**src/rtl/spi_frame_pkg.sv**
```systemverilog
// Shared types for the SPI game-frame receiver: FSM states, status byte layout, default header.
package spi_frame_pkg;

  localparam logic [7:0] HEADER_BYTE_DEFAULT = 8'hA5;

  typedef enum logic [2:0] {
    IDLE,
    HEADER,
    PAYLOAD,
    CHECK,
    DONE,
    DRAIN
  } rx_state_t;

  typedef struct packed {
    logic       overrun;
    logic       len_err;
    logic       cks_err;
    logic       hdr_err;
    logic [3:0] accepted;
  } status_byte_t;

endpackage

```
**src/rtl/spi_sync_edge.sv**
```systemverilog
// Multi-flop synchronizer followed by a registered edge detector; level/rise/fall are aligned.
module spi_sync_edge #(
  parameter int unsigned SYNC_STAGES = 2
) (
  input  logic clk,
  input  logic rst_n,
  input  logic din,
  output logic level,
  output logic rise,
  output logic fall
);

  logic [SYNC_STAGES-1:0] sync;

  always_ff @(posedge clk or negedge rst_n) begin
    if (!rst_n) begin
      sync  <= '0;
      level <= 1'b0;
      rise  <= 1'b0;
      fall  <= 1'b0;
    end else begin
      sync  <= {sync[SYNC_STAGES-2:0], din};
      level <= sync[SYNC_STAGES-1];
      rise  <= sync[SYNC_STAGES-1] & ~level;
      fall  <= ~sync[SYNC_STAGES-1] & level;
    end
  end

endmodule

```
**src/rtl/spi_frame_receiver.sv**
```systemverilog
// Oversampled SPI packet receiver: header/payload/checksum framing, error-checked commit,
// valid/ready payload delivery and a read-to-clear status byte shifted out on sdo.
module spi_frame_receiver
  import spi_frame_pkg::*;
#(
  parameter int unsigned PAYLOAD_BYTES = 4,
  parameter logic [7:0]  HEADER_BYTE   = HEADER_BYTE_DEFAULT,
  parameter int unsigned SYNC_STAGES   = 2
) (
  input  logic                       HSOSC_clk,
  input  logic                       reset_n,
  input  logic                       sck,
  input  logic                       sdi,
  input  logic                       ce,
  output logic                       sdo,
  output logic [PAYLOAD_BYTES*8-1:0] frame_data,
  output logic                       frame_valid,
  input  logic                       frame_ready,
  output logic                       busy,
  output logic [7:0]                 err_count
);

  localparam int unsigned FRAME_W = PAYLOAD_BYTES * 8;
  localparam int unsigned CNT_W   = (PAYLOAD_BYTES > 1) ? $clog2(PAYLOAD_BYTES) : 1;
  localparam logic [CNT_W-1:0] LAST_BYTE = CNT_W'(PAYLOAD_BYTES - 1);

  logic sck_lvl, sck_rise, sck_fall;
  logic sdi_lvl, sdi_rise, sdi_fall;
  logic ce_lvl, ce_rise, ce_fall;

  spi_sync_edge #(.SYNC_STAGES(SYNC_STAGES)) u_sync_sck (
    .clk(HSOSC_clk), .rst_n(reset_n), .din(sck), .level(sck_lvl), .rise(sck_rise), .fall(sck_fall)
  );
  spi_sync_edge #(.SYNC_STAGES(SYNC_STAGES)) u_sync_sdi (
    .clk(HSOSC_clk), .rst_n(reset_n), .din(sdi), .level(sdi_lvl), .rise(sdi_rise), .fall(sdi_fall)
  );
  spi_sync_edge #(.SYNC_STAGES(SYNC_STAGES)) u_sync_ce (
    .clk(HSOSC_clk), .rst_n(reset_n), .din(ce), .level(ce_lvl), .rise(ce_rise), .fall(ce_fall)
  );

  logic unused_edges;
  assign unused_edges = ^{sck_lvl, sdi_rise, sdi_fall, ce_lvl};

  rx_state_t          state, next_state;
  logic [7:0]         shreg;
  logic [2:0]         bit_cnt;
  logic [CNT_W-1:0]   byte_cnt;
  logic [7:0]         cks;
  logic [FRAME_W-1:0] shadow;
  logic               ov_flag, len_flag, cks_flag, hdr_flag;
  logic [3:0]         accepted;
  logic [7:0]         tx_shreg;
  status_byte_t       status;

  logic [7:0] byte_next;
  logic       byte_end;
  logic       shift_en, hdr_ok, push_payload, commit;
  logic       set_hdr, set_len, set_cks;
  logic       overrun_set, load, err_inc;

  assign byte_next   = {shreg[6:0], sdi_lvl};
  assign byte_end    = (bit_cnt == 3'd7);
  assign overrun_set = commit & frame_valid & ~frame_ready;
  assign load        = commit & ~overrun_set;
  assign err_inc     = set_hdr | set_len | set_cks;
  assign status      = {ov_flag, len_flag, cks_flag, hdr_flag, accepted};

  // FSM state register
  always_ff @(posedge HSOSC_clk or negedge reset_n) begin
    if (!reset_n) begin
      state <= IDLE;
      busy  <= 1'b0;
    end else begin
      state <= next_state;
      busy  <= (next_state != IDLE);
    end
  end

  // Next state and per-clock strobes; a ce fall overrides everything else
  always_comb begin
    next_state   = state;
    shift_en     = 1'b0;
    hdr_ok       = 1'b0;
    push_payload = 1'b0;
    commit       = 1'b0;
    set_hdr      = 1'b0;
    set_len      = 1'b0;
    set_cks      = 1'b0;
    if (ce_fall) begin
      next_state = IDLE;
      if (state == DONE && bit_cnt == 3'd0) commit = 1'b1;
      else if (state != IDLE && state != DRAIN) set_len = 1'b1;
    end else begin
      case (state)
        IDLE: if (ce_rise) next_state = HEADER;
        HEADER: if (sck_rise) begin
          shift_en = 1'b1;
          if (byte_end) begin
            if (byte_next == HEADER_BYTE) begin
              hdr_ok     = 1'b1;
              next_state = PAYLOAD;
            end else begin
              set_hdr    = 1'b1;
              next_state = DRAIN;
            end
          end
        end
        PAYLOAD: if (sck_rise) begin
          shift_en = 1'b1;
          if (byte_end) begin
            push_payload = 1'b1;
            if (byte_cnt == LAST_BYTE) next_state = CHECK;
          end
        end
        CHECK: if (sck_rise) begin
          shift_en = 1'b1;
          if (byte_end) begin
            if (byte_next == cks) begin
              next_state = DONE;
            end else begin
              set_cks    = 1'b1;
              next_state = DRAIN;
            end
          end
        end
        DONE: if (sck_rise) begin
          set_len    = 1'b1;
          next_state = DRAIN;
        end
        default: ;
      endcase
    end
  end

  // Bit/byte assembly, checksum and shadow payload buffer
  always_ff @(posedge HSOSC_clk or negedge reset_n) begin
    if (!reset_n) begin
      shreg    <= '0;
      bit_cnt  <= '0;
      byte_cnt <= '0;
      cks      <= '0;
      shadow   <= '0;
    end else begin
      if (ce_rise || ce_fall) begin
        bit_cnt  <= '0;
        byte_cnt <= '0;
      end else if (shift_en) begin
        shreg   <= byte_next;
        bit_cnt <= bit_cnt + 3'd1;
        if (push_payload) byte_cnt <= byte_cnt + CNT_W'(1);
      end
      if (hdr_ok) cks <= byte_next;
      else if (push_payload) cks <= cks ^ byte_next;
      if (push_payload) shadow <= (shadow >> 8) | (FRAME_W'(byte_next) << (FRAME_W - 8));
    end
  end

  // Consumer handshake and reject counter
  always_ff @(posedge HSOSC_clk or negedge reset_n) begin
    if (!reset_n) begin
      frame_data  <= '0;
      frame_valid <= 1'b0;
      err_count   <= '0;
      accepted    <= '0;
    end else begin
      if (load) begin
        frame_data  <= shadow;
        frame_valid <= 1'b1;
      end else if (frame_valid && frame_ready) begin
        frame_valid <= 1'b0;
      end
      if (commit) accepted <= accepted + 4'd1;
      if (err_inc && err_count != 8'hFF) err_count <= err_count + 8'd1;
    end
  end

  // Status flags cleared by the ce-rise snapshot; same-clock events survive into the new epoch
  always_ff @(posedge HSOSC_clk or negedge reset_n) begin
    if (!reset_n) begin
      ov_flag  <= 1'b0;
      len_flag <= 1'b0;
      cks_flag <= 1'b0;
      hdr_flag <= 1'b0;
      sdo      <= 1'b0;
      tx_shreg <= '0;
    end else begin
      ov_flag  <= (ce_rise ? 1'b0 : ov_flag) | overrun_set;
      len_flag <= (ce_rise ? 1'b0 : len_flag) | set_len;
      cks_flag <= (ce_rise ? 1'b0 : cks_flag) | set_cks;
      hdr_flag <= (ce_rise ? 1'b0 : hdr_flag) | set_hdr;
      if (ce_rise) begin
        sdo      <= status[7];
        tx_shreg <= {status[6:0], 1'b0};
      end else if (next_state == IDLE) begin
        sdo      <= 1'b0;
        tx_shreg <= '0;
      end else if (sck_fall) begin
        sdo      <= tx_shreg[7];
        tx_shreg <= {tx_shreg[6:0], 1'b0};
      end
    end
  end

endmodule

```
**config.mk**
```make
export PLATFORM = asap7
export DESIGN_NAME = spi_frame_receiver
export DESIGN_NICKNAME = d
export VERILOG_FILES = /design/src/rtl/spi_frame_pkg.sv /design/src/rtl/spi_sync_edge.sv /design/src/rtl/spi_frame_receiver.sv
export SDC_FILE = /design/constraint.sdc
export NUM_CORES = 1
export LEC_CHECK = 0
export BUFFER_PORTS_ARGS = -buffer_cell BUFx2_ASAP7_75t_R
export CORE_ASPECT_RATIO = 1.1
export CORE_UTILIZATION = 30
export CORNER = TC
export DETAILED_ROUTE_END_ITERATION = 6
export SLEW_MARGIN = 15
export SYNTH_ARGS = -nofsm -noshare
export SYNTH_HDL_FRONTEND = slang
export SYNTH_SLANG_ARGS = --single-unit
```
**constraint.sdc**
```tcl
# times in ps, capacitances in fF
create_clock -name HSOSC_clk -period 370 [get_ports HSOSC_clk]
set_input_delay 74 -clock HSOSC_clk [delete_from_list [all_inputs] [get_ports HSOSC_clk]]
set_output_delay 74 -clock HSOSC_clk [all_outputs]
set_load 3 [all_outputs]
```
==> results of run 1 <==
## cells in the mapped netlist, types with 3 or more instances
master	n	share of area
DFFASRHQNx1	126	0.57
INVx1	81	0.043
OA21x2	52	0.064
NAND2x1	46	0.048
AND3x1	35	0.037
AOI21x1	33	0.046
BUFx2	20	0.018
OR3x1	17	0.018
AO21x1	13	0.014
XOR2x2	10	0.019
AND2x2	9	0.0095
OAI21x1	8	0.011
AO22x2	7	0.012
AOI22x1	7	0.012
OR4x1	7	0.0086
XNOR2x2	7	0.014
NOR2x1	5	0.0053
OA211x2	5	0.0070
AND4x1	4	0.0049
BUFx3	4	0.0042
OR2x2	4	0.0042
AO32x1	3	0.0042
## metrics by stage
stage	setup WS (ps)	hold WS (ps)
after floorplan	48.56	46.63
after global placement	35.10	46.81
after detailed placement	32.80	46.91
after CTS	27.35	4.054
after global routing	13.33	0.9366
final	24.47	6.474
## cell families after synthesis
logic type | count (synthesis) | synth area share
simple gates | 131 | 0.1425
xor+xnor | 18 | 0.03492
compound gates | 133 | 0.1792
buf+inv | 107 | 0.06792
other cells | 1 | 0.0005265
flops | 126 | 0.5749
## power by group
group	total [mW]	switching (mW)	internal (mW)	leakage, nW
Clock	0.423	0.175	0.248	7.38
Sequential	0.299	0.0217	0.278	18.7
Combinational	0.133	0.0736	0.0595	49.1
## sequential cells by signal, summed over array words and instances, names as in the netlist, 3 cells and up
signal	count
bit_cnt	3
tx_shreg	7
shadow	32
shreg	7
err_count	8
state	3
accepted	4
cks	8
frame_data	32
## routing by layer
metal  wire, um  vias up
M7            0        -
M6            0        0
M3          716      193
M2          544     2902
M4           86       44
M1            -     1938
M5           42        0
## final cells by class
class,count,area share
tap,128,0.03707
clock buffer,22,0.04199
clock inverter,10,0.009267
sequential,126,0.4744
multi-input combinational,282,0.2942
timing repair buffer,66,0.05314
tie,126,0.05474
inverter,81,0.03519
## worst max-delay path by stage
stage	startpoint	to	slack, ps	depth (start not counted)
finish	bit_cnt[1]	err_count[2]	24	7
global route	bit_cnt[1]	err_count[2]	13	7
CTS	bit_cnt[1]	err_count[2]	27	7
detailed placement	bit_cnt[1]	err_count[2]	33	7
global placement	bit_cnt[1]	err_count[2]	35	7
floorplan	state[2]	frame_data[0]	49	8
## worst max-delay path, delay by kind of cell (launching register included)
family           cells  cell delay, ps
flip-flops           1              74
AO/OA/AOI/OAI        2              66
XOR/XNOR             1              30
AND/OR/NAND/NOR      4             152
==> results.cfg, run 1 <==
[global_routing]
m2_usage = 0.1124
grt_pass1_wl_mm = 2.289
grt_pass1_vias = 4671
grt-ovfl-total = 0
grt_max_degree = 54
m4_usage = 0.01805
grt_use_m3 = 0.1009
grtUsageTotal = 0.05100
busiest_layer = M2

[power]
pwr_density_cell_nw_per_um2 = 8494
p_total_uw = 855.3
p_leak_nw = 75.17
ir_worst_vdd_uv = 3127

[timing]
fmax_mhz = 2894
tns_ps = 0
maxSlewViolCount = 0
setup_violations = 0
hold_violations = 0
fin_worst_skew_ps = 6.975
slew_headroom = 0.5302
grt_setup_unrepaired = false
layout_min_cycle_time_ps = 345.5
worst_slew_pin_slew_ps = 150.3
layout_worst_path_cycle_share = 0.9339

[min_path]
hold_class = in -> reg
whs_endpoint = u_sync_sck.sync[0]
worstHoldPathCells = 2
hold_start = sck

[worst_setup_path]
path_class = reg -> reg
worst_setup_path_end_kind = flop
crit_chain = OR4x1 > NOR3x1 > AND2x2 > AO221x1 > OAI21x1 > OR3x1 > XNOR2x2
start_kind = flop
cp_slowest_cell = DFFASRHQNx1
cp.required_ps = 435
r2r_slack_ps = 24
reg2reg_depth = 7
cp.arrival_ps = 411
r2r-end = err_count[2]
cpPeakStageDelay_ps = 74
crit_fanout = 7
rr_startpoint = bit_cnt[1]

[yosys]
yosysWarnings = 1
synth_flop_cell = DFFASRHQNx1
synth_cell_types = 32
syn_inst = 516
ys_seq_elements = 126
syn_avg_cell_area_sq_um = 0.1610
postSynth.asyncResetShare = 1.000
ys_seq_area_frac = 0.5749
syn_area_sq_um = 83.08

[place]
hpwlAfterDp_um = 982.2
placed_area_sq_um = 95.31
port_buffers = 48
place.gp.congestion = 0.5347
place_inst = 806

[route]
via_per_inst = 6.037
drtIter0Drc = 154
ant_nets = 0
post_drt_wl_per_cell_um = 1.652
post-route-drc-count = 0
dr.pass1.iters = 3
wirelength_mm = 1.389
vias = 5077

[clocking]
path_clk_slew_ps = 15
cts_buffers = 17
postCtsSetupBuffers = 0
cts_resized = 0
cts_tree = built
clock_latency_ps = 85
cts_max_path_buffers = 2
numClockSinks = 126
cts-root-buf = BUFx4
holdBufCountCts = 3
h-tree-depth = 4

[layout]
regArea_sq_um = 47.76
final_cell_mix = DFFASRHQNx1 (126), TIEHIx1 (126), INVx1 (81)
fin_util = 0.3683
design_area_sq_um = 100.7
fillers = 1327
fin_nets = 706
drive_gt1_frac = 0.2721
final_cell_count_no_fill = 841
multi_input_area_sq_um = 29.63
antenna_cells = 0
syn_to_final_growth_pct = 21.20

[die]
die_area_sq_um = 347.5
die_h_um = 19.45
rows = 64
die_width_um = 17.87
initial_core_util = 0.3039
core_sq_um = 273.4
num_io_pins = 49

[status]
status = completed

[job]
maxCapViolCount = 0
Note: power is estimated with default switching activity, not from simulation.
==> run 2, diff against run 1 <==
CTS_BUF_LIST = BUFx8_ASAP7_75t_R BUFx16f_ASAP7_75t_R   (was unset)
SYNTH_HIERARCHICAL = 1   (was unset)
SYNTH_MINIMUM_KEEP_SIZE = 0   (was unset)
==> run 2 against run 1 <==
Compared with the run above: global-route usage shrank 0.12 points; count of clock-buffer cells in the layout shrank 3; routed wire length shrank 2.2%; power grew 13%; die area grew 2.6%; fmax shrank 0.37%; clock power grew 31%; critical path type unchanged; largest power group unchanged.
==> results.cfg, run 2 <==
[min_path]
hold_class = in -> reg

[clocking]
cts_max_path_buffers = 2
holdBufCountCts = 3
cts_tree = built
postCtsSetupBuffers = 0
cts_resized = 0
path_clk_slew_ps = 12
clock_latency_ps = 79
numClockSinks = 126
cts_buffers = 17
h-tree-depth = 4
cts-root-buf = BUFx8

[worst_setup_path]
start_kind = flop
cp_num_buf_inv = 3
cpPeakStageDelay_ps = 70
cpLargestDelayFamily = simple AND/OR/NAND/NOR gates
worst_setup_path_end_kind = flop
path_class = reg -> reg
cp.required_ps = 425
crit_fanout = 24
crit_chain = INVx1 > INVx2 > OR4x1 > OR5x1 > BUFx3 > NAND2x1 > OA21x2
cp_slowest_cell = OR5x1
cp.arrival_ps = 402

[timing]
maxSlewViolCount = 0
tns_ps = 0
fin_worst_skew_ps = 7.835
hold_violations = 0
grt_setup_unrepaired = false
layout_worst_path_cycle_share = 0.9374
slew_headroom = 0.5944
holdWs_ps = 13.69
layout_min_cycle_time_ps = 346.8
setup_slack_ps = 23.17
worst_slew_pin_slew_ps = 129.8
setup_violations = 0
fmax_mhz = 2883

[place]
port_buffers = 48
placed_area_sq_um = 97.67
place_inst = 826
place.gp.congestion = 0.5459
detailedPlace.worstSlack_ps = 26.86
hpwlAfterDp_um = 947.1

[die]
die_h_um = 19.71
die_width_um = 18.10
rows = 65
die_area_sq_um = 356.6
num_io_pins = 49
initial_core_util = 0.3038
core_sq_um = 281.5

[route]
dr.pass1.iters = 3
ant_nets = 0
vias = 5022
post-route-drc-count = 0
via_per_inst = 5.833
wirelength_mm = 1.358
post_drt_wl_per_cell_um = 1.577
drtIter0Drc = 109

[layout]
drive_gt1_frac = 0.3434
design_area_sq_um = 105.5
antenna_cells = 0
syn_to_final_growth_pct = 23.35
fin_nets = 724
fin_util = 0.3747
final_cell_mix = DFFASRHQNx1 (126), TIEHIx1 (126), INVx1 (69)
reg_top3 = frame_data (32), shadow (32)
final_cell_count_no_fill = 861
fillers = 1349

[yosys]
syn_inst = 535
syn_area_sq_um = 85.50
yosysWarnings = 35
syn_avg_cell_area_sq_um = 0.1598

[power]
ir_worst_vdd_uv = 4391
p_leak_nw = 82.24
p_total_uw = 962.6
pwr_density_cell_nw_per_um2 = 9128

[global_routing]
grt-ovfl-total = 0
grt_pass1_vias = 4706
grt_max_degree = 51
grt_pass1_wl_mm = 2.295
grtUsageTotal = 0.04984

[job]
maxCapViolCount = 0

[status]
status = completed
run 2: worst paths after layout:
check                                   start                 end  slack [ps]  cells after the start
hold / removal                             ce   u_sync_ce/sync[0]          14                      2
setup reg to reg              u_sync_sck/rise          shadow[16]          23                      7
setup / recovery              u_sync_sck/rise          shadow[16]          23                      7
hold reg to reg            u_sync_sdi/sync[0]  u_sync_sdi/sync[1]          46                      1
max in group asynchronous             reset_n            cks_flag         239                      2
min in group asynchronous             reset_n      frame_data[15]          17                      1
run 2: power by group:
group	leakage [nW]	total, mW	internal, mW	switching, mW
logic	53.0	0.115	0.0498	0.0655
clock network	10.5	0.553	0.342	0.211
registers	18.8	0.294	0.276	0.0178
total	82.2	0.963	0.668	0.294
run 2: layout make-up:
class / instances / area (sq um) / area share
Sequential cell: 126 / 47.76 / 0.4529
Multi-Input combinational cell: 301 / 31.71 / 0.3007
Clock buffer: 19 / 5.657 / 0.05364
Tie cell: 126 / 5.511 / 0.05226
Timing Repair Buffer: 68 / 5.395 / 0.05115
Tap cell: 130 / 3.791 / 0.03595
Inverter: 78 / 3.718 / 0.03526
Clock inverter: 13 / 1.910 / 0.01811
run 2: per-layer routing:
metal  global-route usage  share of wire  wire length (um)
M7                      0              0                 0
M6                      0              0                 0
M5                0.01517          0.024                32
M4                0.02073          0.063                85
M3                0.09453           0.49               664
M2                 0.1150           0.42               575
